The PDK used here is ASAP7 with modified .lib files: the timing, capacitance and power values were changed, while the .lef, .gds and wire RC files are unchanged. All results below are for the modified .lib, and differ from what the original PDK gives.

## src/rtl/spi_master.sv

```systemverilog
// spi_master: mode-0 SPI initiator running one 16-bit {addr, rw, data} transaction per start request.
module spi_master #(
  parameter int CLK_DIV = 2
) (
  input  logic       clk,
  input  logic       rst_n,
  input  logic       start,
  input  logic       rw,
  input  logic [6:0] addr,
  input  logic [7:0] wdata,
  output logic       busy,
  output logic       done,
  output logic [7:0] rdata,
  output logic       sclk,
  output logic       cs_n,
  output logic       mosi,
  input  logic       miso
);
  localparam int DW = CLK_DIV > 1 ? $clog2(CLK_DIV) : 1;
  typedef enum logic [1:0] {IDLE, SETUP, SHIFT, DONE} state_t;
  state_t state, state_d;
  logic [DW-1:0] div, div_d;
  logic [3:0] cnt, cnt_d;
  logic ph, ph_d;
  logic [14:0] sh, sh_d;
  logic [7:0] rx, rx_d, rdata_d;
  logic rw_l, rw_d, sclk_d, cs_n_d, mosi_d, busy_d, done_d;
  logic tick, acc, fall, rise, fin;
  assign tick = div == DW'(CLK_DIV - 1);
  assign acc  = state == IDLE && start;
  assign fall = state == SHIFT && !ph && tick;
  // bit counter advances on falls, so it reads 0 in a low half only after the 16th fall
  assign fin  = state == SHIFT && ph && tick && cnt == 4'd0;
  assign rise = (state == SETUP && tick) || (state == SHIFT && ph && tick && cnt != 4'd0);
  always_ff @(posedge clk or negedge rst_n) begin
    if (!rst_n) begin
      state <= IDLE;
      div   <= '0;
      cnt   <= '0;
      ph    <= 1'b0;
      sh    <= '0;
      rx    <= '0;
      rw_l  <= 1'b0;
      sclk  <= 1'b0;
      cs_n  <= 1'b1;
      mosi  <= 1'b0;
      busy  <= 1'b0;
      done  <= 1'b0;
      rdata <= '0;
    end else begin
      state <= state_d;
      div   <= div_d;
      cnt   <= cnt_d;
      ph    <= ph_d;
      sh    <= sh_d;
      rx    <= rx_d;
      rw_l  <= rw_d;
      sclk  <= sclk_d;
      cs_n  <= cs_n_d;
      mosi  <= mosi_d;
      busy  <= busy_d;
      done  <= done_d;
      rdata <= rdata_d;
    end
  end
  always_comb begin
    state_d = state == IDLE  ? (start ? SETUP : IDLE) :
              state == SETUP ? (tick ? SHIFT : SETUP) :
              state == SHIFT ? (fin ? DONE : SHIFT) : IDLE;
  end
  always_comb begin
    div_d   = (state == SETUP || state == SHIFT) && !tick ? div + DW'(1) : '0;
    ph_d    = state == SHIFT && (ph ^ tick);
    cnt_d   = state != SHIFT ? 4'd0 : fall ? cnt + 4'd1 : cnt;
    sh_d    = acc ? {addr[5:0], rw, rw ? 8'h00 : wdata} : fall ? {sh[13:0], 1'b0} : sh;
    mosi_d  = acc ? addr[6] : fall ? sh[14] : mosi;
    rx_d    = rise && cnt[3] ? {rx[6:0], miso} : rx;
    rw_d    = acc ? rw : rw_l;
    sclk_d  = rise | (sclk & ~fall);
    cs_n_d  = state == IDLE ? !start : (state == DONE || fin);
    busy_d  = state == IDLE ? start : state != DONE;
    done_d  = fin;
    rdata_d = fin && rw_l ? rx : rdata;
  end
endmodule
```

## config.mk

```make
export PLATFORM = asap7
export DESIGN_NAME = spi_master
export DESIGN_NICKNAME = d
export VERILOG_FILES = /design/src/rtl/spi_master.sv
export SDC_FILE = /design/constraint.sdc
export NUM_CORES = 1
export LEC_CHECK = 0
export ABC_AREA = 1
export BUFFER_PORTS_ARGS = -buffer_cell BUFx2_ASAP7_75t_R
export CORE_ASPECT_RATIO = 1.75
export CORE_UTILIZATION = 50
export CORNER = WC
export DETAILED_ROUTE_END_ITERATION = 10
export GPL_TIMING_DRIVEN = 0
export PLACE_DENSITY = 0.71
export SYNTH_ARGS = -nofsm -noshare
export SYNTH_HDL_FRONTEND = slang
export SYNTH_SLANG_ARGS = --single-unit
export WC_NLDM_LIB_FILES = /design/modified/asap7sc7p5t_AO_RVT_SS_nldm_211120.lib /design/modified/asap7sc7p5t_INVBUF_RVT_SS_nldm_220122.lib /design/modified/asap7sc7p5t_OA_RVT_SS_nldm_211120.lib /design/modified/asap7sc7p5t_SIMPLE_RVT_SS_nldm_211120.lib /design/modified/asap7sc7p5t_SEQ_RVT_SS_nldm_220123.lib
```

## constraint.sdc

```tcl
# times in ps, capacitances in fF
create_clock -name clk -period 595 [get_ports clk]
set_input_delay 59.5 -clock clk [delete_from_list [all_inputs] [get_ports clk]]
set_output_delay 59.5 -clock clk [all_outputs]
set_load 10 [all_outputs]
```

## asap7_excerpts/config.mk

```make
# From asap7/config.mk (excerpt)
# A value set with ?= is a default, which the design's own settings replace.
export DONT_USE_CELLS          = *x1p*_ASAP7* *xp*_ASAP7*
export DONT_USE_CELLS          += SDF* ICG*
export PLACE_DENSITY ?= 0.60
export MIN_ROUTING_LAYER       ?= M2
export MIN_CLK_ROUTING_LAYER   ?= M4
export MAX_ROUTING_LAYER       ?= M7
```

## asap7_excerpts/tech.lef

```lef
# From asap7/lef/asap7_tech_1x_201209.lef (excerpt)
LAYER M2
  TYPE ROUTING ;
  DIRECTION HORIZONTAL ;
  WIDTH 0.018 ;
  PITCH 0.045 0.036 ;
END M2
LAYER M3
  TYPE ROUTING ;
  DIRECTION VERTICAL ;
  PITCH 0.036 ;
  WIDTH 0.018 ;
END M3
LAYER M4
  TYPE ROUTING ;
  DIRECTION HORIZONTAL ;
  PITCH 0.048 ;
  WIDTH 0.024 ;
END M4
LAYER M5
  TYPE ROUTING ;
  DIRECTION VERTICAL ;
  PITCH 0.048 ;
  WIDTH 0.024 ;
END M5
LAYER M6
  TYPE ROUTING ;
  DIRECTION HORIZONTAL ;
  PITCH 0.064 ;
  WIDTH 0.032 ;
END M6
LAYER M7
  TYPE ROUTING ;
  DIRECTION VERTICAL ;
  PITCH 0.064 ;
  WIDTH 0.032 ;
  TYPE ROUTING ;
  DIRECTION VERTICAL ;
END M7
# From asap7/lef/asap7sc7p5t_28_R_1x_220121a.lef (excerpt)
SITE asap7sc7p5t
  CLASS CORE ;
  SIZE 0.054 BY 0.270 ;
END asap7sc7p5t
```

## asap7_excerpts/setRC.tcl

```tcl
# From asap7/setRC.tcl (excerpt)
# kohm/um and fF/um, for estimates until the routed wires are extracted.
set_layer_rc -layer M2 -resistance 4.62311E-02 -capacitance 1.84542E-01
set_layer_rc -layer M3 -resistance 3.63251E-02 -capacitance 1.53955E-01
set_layer_rc -layer M4 -resistance 2.03083E-02 -capacitance 1.89434E-01
set_layer_rc -layer M5 -resistance 1.93005E-02 -capacitance 1.71593E-01
set_layer_rc -layer M6 -resistance 1.18619E-02 -capacitance 1.76146E-01
set_layer_rc -layer M7 -resistance 1.25311E-02 -capacitance 1.47030E-01
set_wire_rc -signal -resistance 3.23151E-02 -capacitance 1.73323E-01
set_wire_rc -clock -resistance 5.13971E-02 -capacitance 1.44549E-01
```

## asap7_excerpts/modified/cells.lib

```liberty
/* Modified .lib (not the original ASAP7 values) */
/* Excerpt of the modified library that the flow read. Cells: for some kinds of gate, the type with
   the most instances after synthesis (run 1). Some cells of the worst setup path after layout (run
   1) are included. Some of that path's arcs have their delay table, with only the index points near
   the path's slews and loads. Where several tables fit an arc's edges, the slowest sets its delay;
   tables that set no delay on this path are left out. The other tables are samples, cut to their
   first index points. Units and nominal conditions, the same in each file, are given once. Other
   cells, attributes and tables are omitted. */
/* /design/modified/asap7sc7p5t_AO_RVT_SS_nldm_211120.lib (modified) */
library (asap7sc7p5t_AO_RVT_SS_nldm_211120) {
  delay_model : table_lookup;
  capacitive_load_unit (1,ff);
  leakage_power_unit : "1pW";
  time_unit : "1ps";
  voltage_unit : "1V";
  nom_voltage : 0.63;
  lu_table_template (delay_template_7x7_x1) {
    variable_1 : input_net_transition;
    variable_2 : total_output_net_capacitance;
  }
  power_lut_template (power_template_7x7_x1) {
    variable_1 : input_transition_time;
    variable_2 : total_output_net_capacitance;
  }
  cell (AOI21x1_ASAP7_75t_R) {
    area : 0.11664;
    leakage_power () {
      value : 1031;
    }
    pin (Y) {
      direction : output;
      function : "(!A1 * !B) + (!A2 * !B)";
      timing () {
        related_pin : "B";
        timing_sense : negative_unate;
        timing_type : combinational;
        when : "(A1 * !A2)";
        cell_fall (delay_template_7x7_x1) {
          index_1 ("10, 20, 40");
          index_2 ("0.72, 1.44, 2.88");
          values ( \
            "10.3636, 12.9842, 18.1627", \
            "13.6524, 16.6313, 21.7108", \
            "18.399, 22.3919, 28.957" \
          );
        }
      }
      internal_power () {
        related_pin : "B";
        when : "(!A1 * !A2)";
        rise_power (power_template_7x7_x1) {
          index_1 ("5, 10, 20");
          index_2 ("0.36, 0.72, 1.44");
          values ( \
            "0.284926, 0.288415, 0.291809", \
            "0.280015, 0.281866, 0.286668", \
            "0.274348, 0.27617, 0.278292" \
          );
        }
      }
    }
    pin (A1) {
      direction : input;
      capacitance : 0.957388;
    }
    pin (A2) {
      direction : input;
      capacitance : 0.823377;
    }
    pin (B) {
      direction : input;
      capacitance : 0.991706;
    }
  }
}
/* /design/modified/asap7sc7p5t_INVBUF_RVT_SS_nldm_220122.lib (modified) */
library (asap7sc7p5t_INVBUF_RVT_SS_nldm_211120) {
  lu_table_template (delay_template_7x7_x1) {
    variable_1 : input_net_transition;
    variable_2 : total_output_net_capacitance;
  }
  cell (BUFx6f_ASAP7_75t_R) {
    area : 0.1458;
    leakage_power () {
      value : 5487.98;
    }
    pin (Y) {
      direction : output;
      function : "A";
      timing () {
        related_pin : "A";
        timing_sense : positive_unate;
        timing_type : combinational;
        cell_fall (delay_template_7x7_x1) {
          index_1 ("20, 40");
          index_2 ("11.52, 23.04");
          values ( \
            "32.1624, 40.6583", \
            "38.0054, 46.4709" \
          );
        }
      }
    }
    pin (A) {
      direction : input;
      capacitance : 1.28713;
    }
  }
  cell (INVx1_ASAP7_75t_R) {
    area : 0.04374;
    leakage_power () {
      value : 657.657;
    }
    pin (Y) {
      direction : output;
      function : "!A";
      timing () {
        related_pin : "A";
        timing_sense : negative_unate;
        timing_type : combinational;
        cell_rise (delay_template_7x7_x1) {
          index_1 ("80, 160");
          index_2 ("2.88, 5.76, 11.52");
          values ( \
            "65.8997, 93.1108, 141.666", \
            "88.8553, 127.011, 181.955" \
          );
        }
      }
    }
    pin (A) {
      direction : input;
      capacitance : 0.625067;
    }
  }
}
/* /design/modified/asap7sc7p5t_OA_RVT_SS_nldm_211120.lib (modified) */
library (asap7sc7p5t_OA_RVT_SS_nldm_211120) {
  lu_table_template (delay_template_7x7_x1) {
    variable_1 : input_net_transition;
    variable_2 : total_output_net_capacitance;
  }
  cell (OAI21x1_ASAP7_75t_R) {
    area : 0.11664;
    leakage_power () {
      value : 1126.43;
    }
    pin (Y) {
      direction : output;
      function : "(!A1 * !A2) + (!B)";
      timing () {
        related_pin : "A1";
        timing_sense : negative_unate;
        timing_type : combinational;
        cell_rise (delay_template_7x7_x1) {
          index_1 ("5, 10, 20");
          index_2 ("0.72, 1.44");
          values ( \
            "16.4722, 21.5692", \
            "18.01, 23.0828", \
            "21.3078, 26.3934" \
          );
        }
      }
    }
    pin (A1) {
      direction : input;
      capacitance : 1.29558;
    }
    pin (A2) {
      direction : input;
      capacitance : 1.1017;
    }
    pin (B) {
      direction : input;
      capacitance : 1.47113;
    }
  }
}
/* /design/modified/asap7sc7p5t_SIMPLE_RVT_SS_nldm_211120.lib (modified) */
library (asap7sc7p5t_SIMPLE_RVT_SS_nldm_211120) {
  lu_table_template (delay_template_7x7_x1) {
    variable_1 : input_net_transition;
    variable_2 : total_output_net_capacitance;
  }
  power_lut_template (power_template_7x7_x1) {
    variable_1 : input_transition_time;
    variable_2 : total_output_net_capacitance;
  }
  cell (AND2x2_ASAP7_75t_R) {
    area : 0.08748;
    leakage_power () {
      value : 1355.08;
    }
    pin (Y) {
      direction : output;
      function : "(A * B)";
      timing () {
        related_pin : "A";
        timing_sense : positive_unate;
        timing_type : combinational;
        cell_rise (delay_template_7x7_x1) {
          index_1 ("80, 160");
          index_2 ("1.44, 2.88");
          values ( \
            "48.3607, 54.6707", \
            "59.8899, 66.488" \
          );
        }
      }
    }
    pin (A) {
      direction : input;
      capacitance : 0.465396;
    }
    pin (B) {
      direction : input;
      capacitance : 0.510004;
    }
  }
  cell (NAND2x1_ASAP7_75t_R) {
    area : 0.08748;
    leakage_power () {
      value : 887.313;
    }
    pin (Y) {
      direction : output;
      function : "(!A) + (!B)";
      timing () {
        related_pin : "A";
        timing_sense : negative_unate;
        timing_type : combinational;
        cell_rise (delay_template_7x7_x1) {
          index_1 ("5, 10, 20");
          index_2 ("0.72, 1.44, 2.88");
          values ( \
            "16.6058, 21.8713, 32.1804", \
            "18.4298, 23.7405, 34.0924", \
            "22.3544, 27.6329, 37.9851" \
          );
        }
      }
    }
    pin (A) {
      direction : input;
      capacitance : 1.10063;
    }
    pin (B) {
      direction : input;
      capacitance : 1.10009;
    }
  }
  cell (NOR2x1_ASAP7_75t_R) {
    area : 0.08748;
    leakage_power () {
      value : 1284.9;
    }
    pin (Y) {
      direction : output;
      function : "(!A * !B)";
      timing () {
        related_pin : "B";
        timing_sense : negative_unate;
        timing_type : combinational;
        cell_rise (delay_template_7x7_x1) {
          index_1 ("10, 20, 40");
          index_2 ("0.72, 1.44");
          values ( \
            "11.6062, 15.7055", \
            "14.2019, 18.2725", \
            "17.6242, 23.1012" \
          );
        }
      }
      internal_power () {
        related_pin : "B";
        rise_power (power_template_7x7_x1) {
          index_1 ("5, 10");
          index_2 ("0.72, 1.44, 2.88");
          values ( \
            "0.222038, 0.22527, 0.227044", \
            "0.216085, 0.219961, 0.223204" \
          );
        }
      }
    }
    pin (A) {
      direction : input;
      capacitance : 0.893195;
    }
    pin (B) {
      direction : input;
      capacitance : 0.907871;
    }
  }
  cell (NOR2x2_ASAP7_75t_R) {
    area : 0.1458;
    pin (Y) {
      direction : output;
      function : "(!A * !B)";
      timing () {
        related_pin : "B";
        timing_sense : negative_unate;
        timing_type : combinational;
        cell_rise (delay_template_7x7_x1) {
          index_1 ("10, 20, 40");
          index_2 ("5.76, 11.52");
          values ( \
            "24.0164, 39.8675", \
            "26.5039, 42.3744", \
            "31.9446, 47.877" \
          );
        }
      }
    }
    pin (A) {
      direction : input;
      capacitance : 1.71962;
    }
    pin (B) {
      direction : input;
      capacitance : 1.83086;
    }
  }
  cell (OR3x1_ASAP7_75t_R) {
    area : 0.08748;
    leakage_power () {
      value : 1201.74;
    }
    pin (Y) {
      direction : output;
      function : "(A) + (B) + (C)";
      timing () {
        related_pin : "A";
        timing_sense : positive_unate;
        timing_type : combinational;
        cell_rise (delay_template_7x7_x1) {
          index_1 ("5, 10");
          index_2 ("0.72, 1.44");
          values ( \
            "22.5234, 28.2294", \
            "24.5653, 30.2994" \
          );
        }
      }
    }
    pin (A) {
      direction : input;
      capacitance : 0.719424;
    }
    pin (B) {
      direction : input;
      capacitance : 0.669283;
    }
    pin (C) {
      direction : input;
      capacitance : 0.669965;
    }
  }
  cell (TIEHIx1_ASAP7_75t_R) {
    area : 0.04374;
    leakage_power () {
      value : 1.04952;
    }
    pin (H) {
      direction : output;
      function : "1";
    }
  }
}
/* /design/modified/asap7sc7p5t_SEQ_RVT_SS_nldm_220123.lib (modified) */
library (asap7sc7p5t_SEQ_RVT_SS_nldm_220123) {
  lu_table_template (delay_template_7x7) {
    variable_1 : input_net_transition;
    variable_2 : total_output_net_capacitance;
  }
  power_lut_template (passive_power_template_7x1) {
    variable_1 : input_transition_time;
  }
  cell (DFFASRHQNx1_ASAP7_75t_R) {
    area : 0.37908;
    leakage_power () {
      value : 2202.41;
    }
    pin (QN) {
      direction : output;
      function : "IQN";
      timing () {
        related_pin : "CLK";
        timing_sense : non_unate;
        timing_type : rising_edge;
        cell_fall (delay_template_7x7) {
          index_1 ("40, 80, 160");
          index_2 ("2.88, 5.76");
          values ( \
            "162.886, 191.629", \
            "178.36, 207.133", \
            "200.284, 229.061" \
          );
        }
      }
    }
    pin (CLK) {
      direction : input;
      capacitance : 0.512099;
      internal_power () {
        when : "(!D * !RESETN * !SETN * !QN)";
        rise_power (passive_power_template_7x1) {
          index_1 ("5, 10, 20");
          values ( \
            "0.38845, 0.385574, 0.381017" \
          );
        }
      }
    }
    pin (D) {
      direction : input;
      capacitance : 0.622817;
    }
    pin (RESETN) {
      direction : input;
      capacitance : 0.830749;
    }
    pin (SETN) {
      direction : input;
      capacitance : 1.21116;
    }
    ff (IQN,IQNN) {
      clear : "!SETN";
      clocked_on : "CLK";
      next_state : "!D";
      preset : "!RESETN";
    }
  }
}
```

The following results are with the modified .lib, not the original.
# Word level (Yosys, flattened, before mapping)

Index checks and enable logic that the tools add are counted.
Widths: inputs -> output; s select.

Logic and storage cells: 63
Bits in registers: 45
Output and inout bits: 13

Bitwise operators: 4
Add/subtract/negate cells: 2
Equal/unequal tests: 5
Reductions and logical operators: 23
Muxes and demuxes: 16

Operators by type and width:

| cell                | number |
|---|---|
| $mux 15             | 2 |
| $logic_and 1x1->1   | 12 |
| $mux 2              | 4 |
| $mux 4              | 2 |
| $mux 8              | 1 |
| $mux 1              | 7 |
| $add 4x1->4 const B | 1 |
| $eq 2x2->1 const B  | 2 |
| $logic_not 4->1     | 1 |
| $ne 2x2->1 const B  | 2 |
| $reduce_bool 2->1   | 2 |
| $reduce_bool 4->1   | 1 |
| $logic_not 1->1     | 3 |
| $logic_or 1x1->1    | 3 |
| $eq 2x1->1 const B  | 1 |
| $logic_not 2->1     | 1 |
| $add 1x1->1 const B | 1 |
| $and 1x1->1         | 1 |
| $not 1->1           | 1 |
| $or 1x1->1          | 1 |
| $xor 1x1->1         | 1 |

# Depth between registers and ports, before layout

Gate-level depths: netlist (run 1).

Word-level depth: 8
Mapped depth: 9
Mapped depth without buffers: 7

# Worst setup path before layout (run 1)

OpenSTA, ideal clock, no wires.

Path type: register to register
From: register state[1]
To: register sh[10]
Setup slack: 143.8 ps
Cell stages (with the launch flop): 7
Path buffers: 1
Period minus slack after synthesis: 451.2 ps
Setup time: 57.7 ps
Arrival: 393.5 ps
Path through: DFFASRHQNx1 -> INVx4 -> NOR2x1 -> NAND2x2 -> NAND2x2 -> BUFx6f -> OAI21x1

Longest elaborated chain between the ends: 4
Elaborated cells on any way between the ends: 7
Classes of those cells: 1 x eq/ne; 1 x mux; 5 x reduce/logical

Ends and longest elaborated chain:

| item                            | RTL line | RTL |
|---|---|---|
| start: declaration              | 21       | `state_t state, state_d;` |
| start signal: assignment        | 51       | `state <= state_d;` |
| $eq 2x2->1                      | 31       | `assign fall = state == SHIFT && !ph && tick;` |
| $logic_and 1x1->1 (2 in series) | 31       |  |
| $reduce_bool 2->1 (no line)     | --       |  |
| end signal: assignment          | 41       | `sh <= '0;` |
| end signal: assignment          | 55       | `sh <= sh_d;` |
| end: declaration                | 25       | `logic [14:0] sh, sh_d;` |

Several ways; a longest one is shown, not always the timed one.
A chain may end at the register's enable or synchronous reset.

# Final worst setup path (run 1)

From: register div
To: register rx[3]

Longest elaborated chain between the ends: 4
Elaborated cells on any way between the ends: 5
Classes of those cells: 5 x reduce/logical

Ends and longest elaborated chain:

| item                            | RTL line | RTL |
|---|---|---|
| start: declaration              | 22       | `logic [DW-1:0] div, div_d;` |
| start signal: assignment        | 52       | `div <= div_d;` |
| $logic_and 1x1->1 (2 in series) | 34       | `assign rise = (state == SETUP && tick) \|\| (state == SHIFT && ph && tick && cnt != 4'd0);` |
| $logic_or 1x1->1 (*)            | 34       |  |
| $logic_and 1x1->1 (*)           | 77       | `rx_d = rise && cnt[3] ? {rx[6:0], miso} : rx;` |
| end signal: assignment          | 56       | `rx <= rx_d;` |
| end: declaration                | 26       | `logic [7:0] rx, rx_d, rdata_d;` |

Every way passes the cells marked *; elsewhere a longest branch is shown, timed or not.

# Cells and area after synthesis (run 1), for the excerpt's cell types

Cells by type:

| cell type        | number | area (µm²) |
|---|---|---|
| DFFASRHQNx1      | 45     | 17.059 |
| INVx1            | 44     | 1.925 |
| NOR2x1           | 30     | 2.624 |
| AOI21x1          | 21     | 2.449 |
| OAI21x1          | 16     | 1.866 |
| BUFx6f           | 4      | 0.583 |
| NAND2x1          | 4      | 0.350 |
| NOR2x2           | 3      | 0.437 |
| AND2x2           | 3      | 0.262 |
| OR3x1            | 1      | 0.087 |
| TIEHIx1          | 1      | 0.044 |
| other types (10) | 44     | 5.715 |
| total            | 216    | 33.403 |

# Worst setup path after layout (run 1), arc by arc

Extracted parasitics: loads include the wires, and delays are computed at the effective capacitance, not at the whole load.

Path type: register to register
Launch clock arrival: 74.7 ps

Arcs:

| cell type   | arc     | edges      | input wire delay (ps) | input transition (ps) | fanout | load capacitance (fF) | arc delay (ps) |
|---|---|---|---|---|---|---|---|
| DFFASRHQNx1 | CLK->QN | rise->fall | 0.0                   | 58.6                  | 5      | 5.08                  | 191.7 |
| INVx1       | A->Y    | fall->rise | 0.6                   | 117.8                 | 4      | 3.26                  | 80.9 |
| AND2x2      | A->Y    | rise->rise | 0.2                   | 100.8                 | 1      | 1.06                  | 49.7 |
| AOI21x1     | B->Y    | rise->fall | 0.1                   | 19.4                  | 1      | 1.32                  | 15.9 |
| BUFx6f      | A->Y    | fall->fall | 0.1                   | 26.6                  | 10     | 14.05                 | 35.3 |
| NOR2x2      | B->Y    | fall->rise | 1.1                   | 27.8                  | 8      | 8.82                  | 36.4 |
| NOR2x1      | B->Y    | rise->fall | 1.4                   | 62.7                  | 1      | 1.05                  | 23.7 |
| NOR2x1      | B->Y    | fall->rise | 0.1                   | 26.3                  | 1      | 0.74                  | 15.4 |

Arrival: 527.2 ps
Required time: 636.6 ps
Setup slack: 109.5 ps

The following results are with the modified .lib, not the original.
==> results by group, run 1 <==
Status
  – Status: completed

Worst hold path
  – Min-delay worst type: input pin to flop
  – Hold_sp: wdata[4]

Logic synthesis
  – Synth Warn #: 1
  – Syn avg cell area: 0.155 µm²
  – Cells after synthesis: 216
  – Register area share after synthesis: between 50% and 60%
  – Synth Register Bits: between 40 and 50
  – Synth cell types: 21
  – Synthesized area: 33.4 µm²

STA
  – Final Cycle Share: 81.6%
  – Worst hold slack: 6.21 ps
  – RSZ-0062 raised after global routing: no
  – Fin. max-slew vios: 0
  – Final setup TNS: 0 ps
  – Crit path time final: 486 ps
  – Endpoints failing setup: 0
  – Final setup skew: 8.57 ps
  – Slew @ Worst Pin: 216 ps
  – Relative slew slack: about a third
  – Final hold vios: 0
  – Peak Freq: a little over 2 GHz

Floorplanning
  – Die height: 12.8 µm
  – Placeable Area: 64.3 µm²
  – Chip width: roughly 8.2 µm
  – Die area: 105 µm²
  – Starting Density: 52.0%
  – I/O pins: 33
  – Row count: 39

Routing
  – Antenna viol nets, final: 0
  – DR vias: roughly 2100
  – WL M3: 294 µm
  – Drt wl/cell: 1.32 µm
  – Total wire length: 532 µm
  – Routed vias/inst: 5.28
  – Iter 0 DRT Violations: 35
  – Drt drc: 0
  – M2 wire length: approximately 180 µm
  – DRT Pass-1 Iters: 2
  – WL M4: 41 µm

CTS
  – CTS buffer count: 5
  – Clock Latency Late Sink: between 70 and 80 ps
  – Root Buffer Master: BUFx2
  – CTS clk-pin slew, worst paths: 61 ps
  – Post-CTS Setup Inserts: 0
  – Clock tree buffer depth: 2
  – CTS tree: built
  – Post-CTS Hold Buffers: 16
  – TritonCTS Sinks: 45
  – CTS H-tree lvls: 2
  – CTS resizes: 0

Pwr
  – Clock share of power: a little under an eighth
  – Peak supply drop: 1.82 mV
  – Internal power: about 0.00022 W
  – Combinational Power Share: 38.2%
  – Sequential power share: 50.4%
  – PwrDens: between 8000 and 9000 nW/µm²
  – Net Sw Power: ~0.00012 W
  – Sw frac: 35.0%
  – Leakage power: 305 nW

Critical path
  – WP data arrival: 527 ps
  – Critical Path RT: approximately 640 ps
  – Reg2reg start: div$_DFF_PN0_
  – Worst Path Max Fanout: 10
  – Crit path launch type: flop
  – Critical path type: flop to flop
  – Worst Setup End Kind: flop
  – Worst setup path startpoint: div$_DFF_PN0_

Finish
  – Fillers: 371
  – Antenna cell count: 0
  – Share of layout cells above drive strength 1: about a quarter
  – Area growth syn-to-layout: 27.8%
  – Final instance area: 42.7 µm²
  – Net count, final: 345

Placed design
  – Routability cong.: between 0.5 and 0.6
  – Hpwl dp: a little under 400 µm
  – PortBufs: 32
  – DP Area: 39.9 µm²

Flow run
  – Max-capacitance violation count: 0

GRT
  – Global-route wire length before repair: 892 µm
  – GRT Util Overall: 6.72%
  – GRT Residual Overflow: 0
  – Pin count of the biggest net entering global routing: 46
  – Vias in the first global route: 2111
## worst max-delay path: stages, from the launching register on
cell and delay (ps):
DFFASRHQNx1 192, INVx1 81, AND2x2 50, AOI21x1 16, BUFx6f 35, NOR2x2 36
NOR2x1 24, NOR2x1 15
## metal layers
layer,vias up,GRT usage [%],share of wire (%)
M7,-,0,0
M6,0,0,0
M5,0,2.95,3.8
M4,19,2.85,7.7
M3,85,15.3,55
M2,1180,11.7,33
M1,851,-,-
## power by group through the flow
| stage | combinational [W] | clock [W] | sequential, W |
|---|---|---|---|
| 3_3_place_gp | 0.000127 | 0 | 0.000176 |
| 5_1_grt | 0.000137 | 0.0000415 | 0.000174 |
| 3_5_place_dp | 0.000128 | 0 | 0.000177 |
| 2_1_floorplan | 0.000109 | 0 | 0.000175 |
| 4_1_cts | 0.000130 | 0.0000396 | 0.000173 |
| 6_report | 0.000131 | 0.0000390 | 0.000173 |
## path summary, 6_finish.rpt
kind | end | slack, ps | cells after the start
min in group asynchronous | cs_n$_DFF_PN1_ | 22 | 5
worst min register to register | rdata[5]$_DFFE_PN0P_ | 107 | 1
worst max-delay path | rx[3]$_DFFE_PN0P_ | 109 | 7
worst max register to register | rx[3]$_DFFE_PN0P_ | 109 | 7
max in group asynchronous | rx[3]$_DFFE_PN0P_ | 496 | 6
worst min-delay path | sh[4]$_DFFE_PN0P_ | 6 | 4
## stage by stage
stage          instances  util, %  setup WS [ps]  power (W)
6_report             404     66.4            109   0.000343
5_1_grt              404     66.4           90.4   0.000353
4_1_cts              394     64.9            107   0.000343
3_5_place_dp         370     62.2            117   0.000305
3_3_place_gp         370     62.2            120   0.000303
2_1_floorplan        260        -            144   0.000284
## final cells by class
type / instances / area (µm²) / share of cell area (%)
multi-input cells: 115 / 13.2 / 31.0
repair buffers: 58 / 4.49 / 10.5
tie cells: 45 / 1.97 / 4.61
well taps: 78 / 2.27 / 5.33
flip-flops and latches: 45 / 17.1 / 40.0
plain buffers: 5 / 0.671 / 1.57
inverters: 50 / 2.39 / 5.60
clock buffers: 6 / 0.437 / 1.02
clock inverters: 2 / 0.146 / 0.342
## cell usage in the layout (no fill, tap or decap)
cell type,Yosys,final
INVx5,1,1
INVx2,2,2
BUFx3,1,1
TIEHIx1,1,45
AND3x1,3,3
OR3x1,1,1
OAI21x1,16,16
AO21x1,4,4
BUFx6f,4,4
INVx1,44,44
BUFx2,0,62
INVx4,2,2
NOR2x2,3,3
NOR3x1,12,12
NAND2x1,4,4
AOI22x1,15,15
NAND2x2,3,3
AOI21x1,21,21
DFFASRHQNx1,45,45
INVx3,1,3
AND2x2,3,3
BUFx10,0,2
NOR2x1,30,30
## cells in the mapped netlist
master / number / area [µm²]
AOI21x1: 21 / 2.45
INVx1: 44 / 1.92
AND3x1: 3 / 0.262
INVx4: 2 / 0.175
NOR3x1: 12 / 1.92
DFFASRHQNx1: 45 / 17.1
BUFx6f: 4 / 0.583
NAND2x2: 3 / 0.437
INVx5: 1 / 0.102
AO21x1: 4 / 0.350
OAI21x1: 16 / 1.87
AND2x2: 3 / 0.262
INVx2: 2 / 0.117
AOI22x1: 15 / 2.19
BUFx3: 1 / 0.0875
INVx3: 1 / 0.0729
TIEHIx1: 1 / 0.0437
NOR2x2: 3 / 0.437
NAND2x1: 4 / 0.350
OR3x1: 1 / 0.0875
NOR2x1: 30 / 2.62
## logic make-up after synthesis
kind of cell	share of synthesized area, %
other	0.131
AO/OA/AOI/OAI	20.5
AND/OR/NAND/NOR	19.1
buffers and inverters	9.17
flip-flops	51.1
## flip-flops by register name (all words and copies together) (netlist names), 2 cells and up
| name | count |
|---|---|
| cnt | 4 |
| rdata | 8 |
| sh | 15 |
| state | 2 |
| rx | 8 |
No activity file was read; power rests on OpenSTA's default activity.
==> run 2, diff against run 1 <==
- clock period: 595 -> 500 ps (I/O delays scaled with it)
The following results are with the modified .lib, not the original.
==> run 2 against run 1 <==
  * Hold slack better by 0.055 ps
  * Setup slack got worse by 89 ps
  * Critical path depth is 1 lower
  * Final area rose by 2.6%
  * Sequential power increased by 17%
  * Non-clock buffer count grew 15
  * Clock-buffer cell count did not move
  * Clock power is 19% higher
  * Clock skew hardly changed
==> results by group, run 2 (synthesis gave the netlist of run 1 again) <==
CTS
  – CTS H-tree lvls: 2 (unchanged)
  – CTS tree: built
  – TritonCTS Sinks: 45 (unchanged)
  – Root Buffer Master: BUFx2
  – CTS clk-pin slew, worst paths: 60 ps (about the same)
  – Clock Latency Late Sink: 76 ps (about the same)
  – CTS buffer count: 5 (unchanged)
  – Clock tree buffer depth: 2 (unchanged)

Pwr
  – Sw frac: 34.8% (-0.18 points)
  – PwrDens: 9440 nW/µm² (+18%)
  – Leakage power: 319 nW (+4.8%)
  – Internal power: 0.000269 W (+21%)
  – Net Sw Power: 0.000144 W (+20%)
  – Sequential power share: 49.2% (-1.2 points)
  – Clock share of power: 11.2% (-0.2 points)
  – Power, Total: 0.000413 W (+21%)
  – Combinational Power Share: 39.6% (+1.4 points)
  – Peak supply drop: 2.17 mV (+19%)

Finish
  – Net count, final: 360 (+4.3%)
  – Storage cell area: 17.1 µm² (unchanged)
  – Multi-input gate area: 13.2 µm² (unchanged)
  – Area growth syn-to-layout: 31.1%
  – Max reg flops: 15 (unchanged)
  – Share of layout cells above drive strength 1: 29.6% (+3.2 points)
  – Biggest register: sh
  – Fillers: 363 (-2.2%)
  – Commonest non-fill, non-tap cells in the layout: BUFx2 (76), DFFASRHQNx1 (45), TIEHIx1 (45), INVx1 (44), NOR2x1 (30)
  – Commonest non-fill, non-tap cell in the layout: BUFx2
  – Top flop regs: sh: 15 flops, rdata: 8 flops, rx: 8 flops
  – Antenna cell count: 0 (unchanged)

Floorplanning
  – I/O pins: 33 (unchanged)
  – Die area: 105 µm² (unchanged)
  – Starting Density: 52.0% (unchanged)
  – Chip width: 8.18 µm (unchanged)
  – Die height: 12.8 µm (unchanged)
  – Row count: 39 (unchanged)
  – Placeable Area: 64.3 µm² (unchanged)

Placed design
  – PortBufs: 32 (unchanged)
  – Routability cong.: 0.502 (unchanged)
  – Hpwl dp: 391 µm (unchanged)

STA
  – Final Cycle Share: 96.0% (+14 points)
  – Fin. max-slew vios: 0 (unchanged)
  – Final hold vios: 0 (unchanged)
  – Endpoints failing setup: 0 (unchanged)
  – Final setup TNS: 0 ps (unchanged)
  – Crit path time final: 480 ps (-5.79 ps)
  – Worst hold slack: 6.26 ps (+0.0551 ps)
  – Final setup skew: 8.57 ps (-0.00113 ps)
  – Peak Freq: 2.08 GHz (+1.2%)
  – Relative slew slack: 32.4% (about the same)
  – Slew @ Worst Pin: 216 ps (-0.0107 ps)
  – RSZ-0062 raised after global routing: no

Critical path
  – Crit path launch type: flop
  – Reg2Reg Depth: 6 (-1)
  – Worst Path Max Fanout: 10 (unchanged)
  – Critical path type: flop to flop
  – Reg2reg setup slack: 20 ps (-89 ps)
  – Worst Setup End Kind: flop
  – Critical Path RT: 534 ps (-103 ps)
  – R2R Path End: sh[7]$_DFFE_PN0P_
  – Reg2reg start: state[0]$_DFF_PN0_
  – WP data arrival: 513 ps (-14 ps)

Routing
  – Drt wl/cell: 1.28 µm (-3.0%)
  – Drt drc: 0 (unchanged)
  – M2 wire length: 173 µm (-1.7%)
  – Antenna viol nets, final: 0 (unchanged)
  – DRT Pass-1 Iters: 3 (+1)
  – WL M3: 299 µm (+1.7%)
  – Total wire length: 535 µm (+0.56%)
  – Iter 0 DRT Violations: 20 (-43%)
  – WL M4: 44 µm (+7.3%)
  – DR vias: 2200 (+3.0%)
  – Routed vias/inst: 5.25 (-0.64%)

Worst hold path
  – Min-delay worst type: input pin to async pin

GRT
  – Global-route wire length before repair: 919 µm (+3.0%)
  – GRT Residual Overflow: 0 (unchanged)
  – Pin count of the biggest net entering global routing: 46 (unchanged)
  – Vias in the first global route: 2216 (+5.0%)
  – GRT Util Overall: 6.89% (+0.18 points)

Flow run
  – Max-capacitance violation count: 0 (unchanged)

Status
  – Status: completed
run 2: routing by layer:
layer	vias up	share of wire, %	GRT usage (%)
M7	-	0	0
M6	0	0	0
M5	0	3.4	2.95
M4	19	8.2	2.85
M3	88	56	15.9
M2	1212	32	11.9
M1	881	-	-
run 2: worst max path at each step:
stage,from,endpoint,slack (ps)
detailed placement,state[1]$_DFF_PN0_,sh[13]$_DFFE_PN0P_,22
floorplan,state[1]$_DFF_PN0_,sh[10]$_DFFE_PN0P_,49
global route,state[0]$_DFF_PN0_,sh[13]$_DFFE_PN0P_,3
CTS,state[1]$_DFF_PN0_,sh[13]$_DFFE_PN0P_,12
global placement,state[1]$_DFF_PN0_,sh[12]$_DFFE_PN0P_,25
finish,state[0]$_DFF_PN0_,sh[7]$_DFFE_PN0P_,20
run 2: power groups by stage:
stage               clock (W)  combinational [W]  sequential (W)
CTS                 0.0000472           0.000157        0.000206
global route        0.0000494           0.000171        0.000205
detailed placement          0           0.000152        0.000210
finish              0.0000464           0.000164        0.000203
global placement            0           0.000151        0.000210
floorplan                   0           0.000130        0.000208
run 2: layout make-up:
type / instances / area share (%)
timing repair buffer: 73 / 12.8
tap: 78 / 5.19
clock inverter: 2 / 0.333
tie: 45 / 4.50
multi-input combinational: 115 / 30.2
clock buffer: 6 / 0.999
buffer: 5 / 1.53
inverter: 50 / 5.46
sequential: 45 / 39.0
run 2: worst max-delay path: stages, from the launching register on:
cell	delay (ps)
DFFASRHQNx1	188
INVx4	48
NOR2x1	36
NAND2x2	49
NAND2x2	48
BUFx6f	43
OAI21x1	22
run 2: through the flow:
step                area [µm²]  util, %  setup slack (ps)  std cells
finish                    43.8     68.1              20.2        419
global route              43.8     68.1              2.97        419
CTS                       42.7     66.5              11.5        408
detailed placement        39.9     62.2              22.4        370
global placement          39.9     62.2              25.0        370
floorplan                 35.3        -              48.8        260
run 2: timing repair:
item,CTS,global route
setup buffers,0,4
hold endpoints to repair,35,19
resized for setup,0,0
hold buffers,30,5
endpoints found under the setup margin,0,11
==> run 3, diff against run 2 <==
- RECOVER_POWER: not set -> 100
The following results are with the modified .lib, not the original.
==> run 3 against run 2 <==
  * Via count decreased by 0.55%
  * Total power shrank 0.57%
  * Largest cell class unchanged
  * First-iteration DRC count is the same
  * Largest power group unchanged
==> results by group, run 3 (synthesis gave the netlist of run 1 again) <==
STA
  – Final setup skew: 8.60 ps (+0.0307 ps)
  – Final Cycle Share: 95.6% (-0.33 points)
  – Relative slew slack: 32.3% (-0.17 points)
  – Final setup TNS: 0 ps (unchanged)
  – Slew @ Worst Pin: 217 ps (+0.539 ps)
  – Peak Freq: 2.09 GHz (+0.34%)
  – PnR worst setup slack: 21.9 ps (+1.64 ps)
  – Crit path time final: 478 ps (-1.64 ps)
  – Fin. max-slew vios: 0 (unchanged)
  – Endpoints failing setup: 0 (unchanged)
  – RSZ-0062 raised after global routing: no
  – Final hold vios: 0 (unchanged)

Pwr
  – Peak supply drop: 2.17 mV (-0.11%)
  – Leakage power: 309 nW (-3.3%)
  – PwrDens: 9480 nW/µm² (+0.33%)

Worst hold path
  – Min-delay worst type: input pin to async pin

CTS
  – TritonCTS Sinks: 45 (unchanged)
  – CTS H-tree lvls: 2 (unchanged)
  – Clock Latency Late Sink: 76 ps (about the same)
  – CTS buffer count: 5 (unchanged)
  – Root Buffer Master: BUFx2
  – Clock tree buffer depth: 2 (unchanged)
  – CTS tree: built
  – CTS clk-pin slew, worst paths: 60 ps (about the same)

Placed design
  – Routability cong.: 0.502 (unchanged)
  – Hpwl dp: 391 µm (unchanged)
  – PortBufs: 32 (unchanged)
  – Place WS: 22.4 ps (unchanged)

Routing
  – Iter 0 DRT Violations: 20 (unchanged)
  – Total wire length: 538 µm (+0.56%)
  – Drt drc: 0 (unchanged)
  – Routed vias/inst: 5.22 (-0.55%)
  – Antenna viol nets, final: 0 (unchanged)
  – DR vias: 2188 (-0.55%)
  – Drt wl/cell: 1.28 µm (+0.56%)
  – DRT Pass-1 Iters: 2 (-1)

Finish
  – Share of layout cells above drive strength 1: 29.3% (-0.29 points)
  – Antenna cell count: 0 (unchanged)
  – Top flop regs: sh: 15 flops, rdata: 8 flops, rx: 8 flops
  – Net count, final: 360 (unchanged)
  – Commonest non-fill, non-tap cell in the layout: BUFx2
  – Final core utilization: 67.5% (-0.61 points)
  – Commonest non-fill, non-tap cells in the layout: BUFx2 (79), DFFASRHQNx1 (45), TIEHIx1 (45), INVx1 (44), NOR2x1 (31)
  – Area growth syn-to-layout: 29.9%
  – Biggest register: sh
  – Max reg flops: 15 (unchanged)

Floorplanning
  – I/O pins: 33 (unchanged)
  – Die area: 105 µm² (unchanged)
  – Row count: 39 (unchanged)
  – Die height: 12.8 µm (unchanged)
  – Starting Density: 52.0% (unchanged)
  – Placeable Area: 64.3 µm² (unchanged)
  – Chip width: 8.18 µm (unchanged)

Critical path
  – Crit-path cells: INVx4 > NOR2x1 > NAND2x2 > NAND2x2 > BUFx6f > OAI21x1
  – Crit-path leading delay family: flip-flops
  – Worst Path Max Fanout: 10 (unchanged)
  – Reg2reg start: state[0]$_DFF_PN0_
  – CP max-delay cell: DFFASRHQNx1
  – Max incr delay on CP: 188 ps (about the same)
  – Critical path buffer and inverter count: 2 (unchanged)
  – Crit path launch type: flop
  – Reg2Reg Depth: 6 (unchanged)
  – Worst Setup End Kind: flop
  – Most used cell, CP: NAND2x2
  – Critical Path RT: 534 ps (about the same)
  – Reg2reg setup slack: 22 ps (+2 ps)
  – Critical path type: flop to flop
  – WP data arrival: 512 ps (about the same)
  – R2R Path End: sh[7]$_DFFE_PN0P_

GRT
  – Vias in the first global route: 2216 (unchanged)
  – GRT Residual Overflow: 0 (unchanged)
  – Pin count of the biggest net entering global routing: 46 (unchanged)
  – Global-route wire length before repair: 919 µm (unchanged)
  – GRT Util Overall: 6.89% (unchanged)

Flow run
  – Max-capacitance violation count: 0 (unchanged)

Status
  – Status: completed
-- run 3: cell types whose count changed in the layout (fill, tap and decap cells not counted) --
cell / before / now
NOR2x2: 3 / 2
BUFx2: 76 / 79
BUFx10: 2 / 0
BUFx6f: 4 / 3
NOR2x1: 30 / 31
-- run 3: through the flow --
step | hold WS, ps | instance area, µm² | cells | total power, W
after floorplan | -9.98 | 35.3 | 260 | 0.000338
after global placement | 74.6 | 39.9 | 370 | 0.000361
after detailed placement | 75.0 | 39.9 | 370 | 0.000363
after CTS | 0.349 | 42.7 | 408 | 0.000410
after global routing | 0.0796 | 43.4 | 419 | 0.000423
final | 4.85 | 43.4 | 419 | 0.000411
-- run 3: area by class of cell --
class                           count  area, µm²
Fill cell                         367       20.9
Sequential cell                    45       17.1
Multi-Input combinational cell    115       13.2
Timing Repair Buffer               73       5.34
Inverter                           50       2.39
Tap cell                           78       2.27
Tie cell                           45       1.97
Buffer                              5      0.598
Clock buffer                        6      0.437
Clock inverter                      2      0.146
-- run 3: layer usage --
metal / share of wire [%] / GRT usage, % / up-vias / wire length [µm]
M1: - / - / 881 / -
M2: 32 / 11.9 / 1197 / 174
M3: 56 / 15.9 / 91 / 300
M4: 8.4 / 2.85 / 19 / 45
M5: 3.3 / 2.95 / 0 / 18
M6: 0 / 0 / 0 / 0
M7: 0 / 0 / - / 0
-- run 3: worst max-delay path by stage --
stage | from | endpoint | slack [ps] | cells after the start
after floorplan | state[1]$_DFF_PN0_ | sh[10]$_DFFE_PN0P_ | 49 | 6
after global placement | state[1]$_DFF_PN0_ | sh[12]$_DFFE_PN0P_ | 25 | 6
after detailed placement | state[1]$_DFF_PN0_ | sh[13]$_DFFE_PN0P_ | 22 | 6
after CTS | state[1]$_DFF_PN0_ | sh[13]$_DFFE_PN0P_ | 12 | 6
after global routing | state[0]$_DFF_PN0_ | sh[13]$_DFFE_PN0P_ | 5 | 6
final | state[0]$_DFF_PN0_ | sh[7]$_DFFE_PN0P_ | 22 | 6
-- run 3: where the power goes --
group	switching (W)	leakage (nW)	internal, W
Clock	0.0000300	7.46	0.0000164
Combinational	0.0000947	250	0.0000662
Sequential	0.0000187	50.9	0.000185
-- run 3: timing repair --
action,4_1_cts,5_1_grt
resized for setup,0,0
setup buffers,0,4
setup endpoints to repair,0,11
endpoints found under the hold margin,35,19
hold buffers,30,5
-- run 3: worst register-to-register path: stages, from the launching register on --
cell         delay [ps]
DFFASRHQNx1         188
INVx4                44
NOR2x1               37
NAND2x2              50
NAND2x2              49
BUFx6f               45
OAI21x1              25
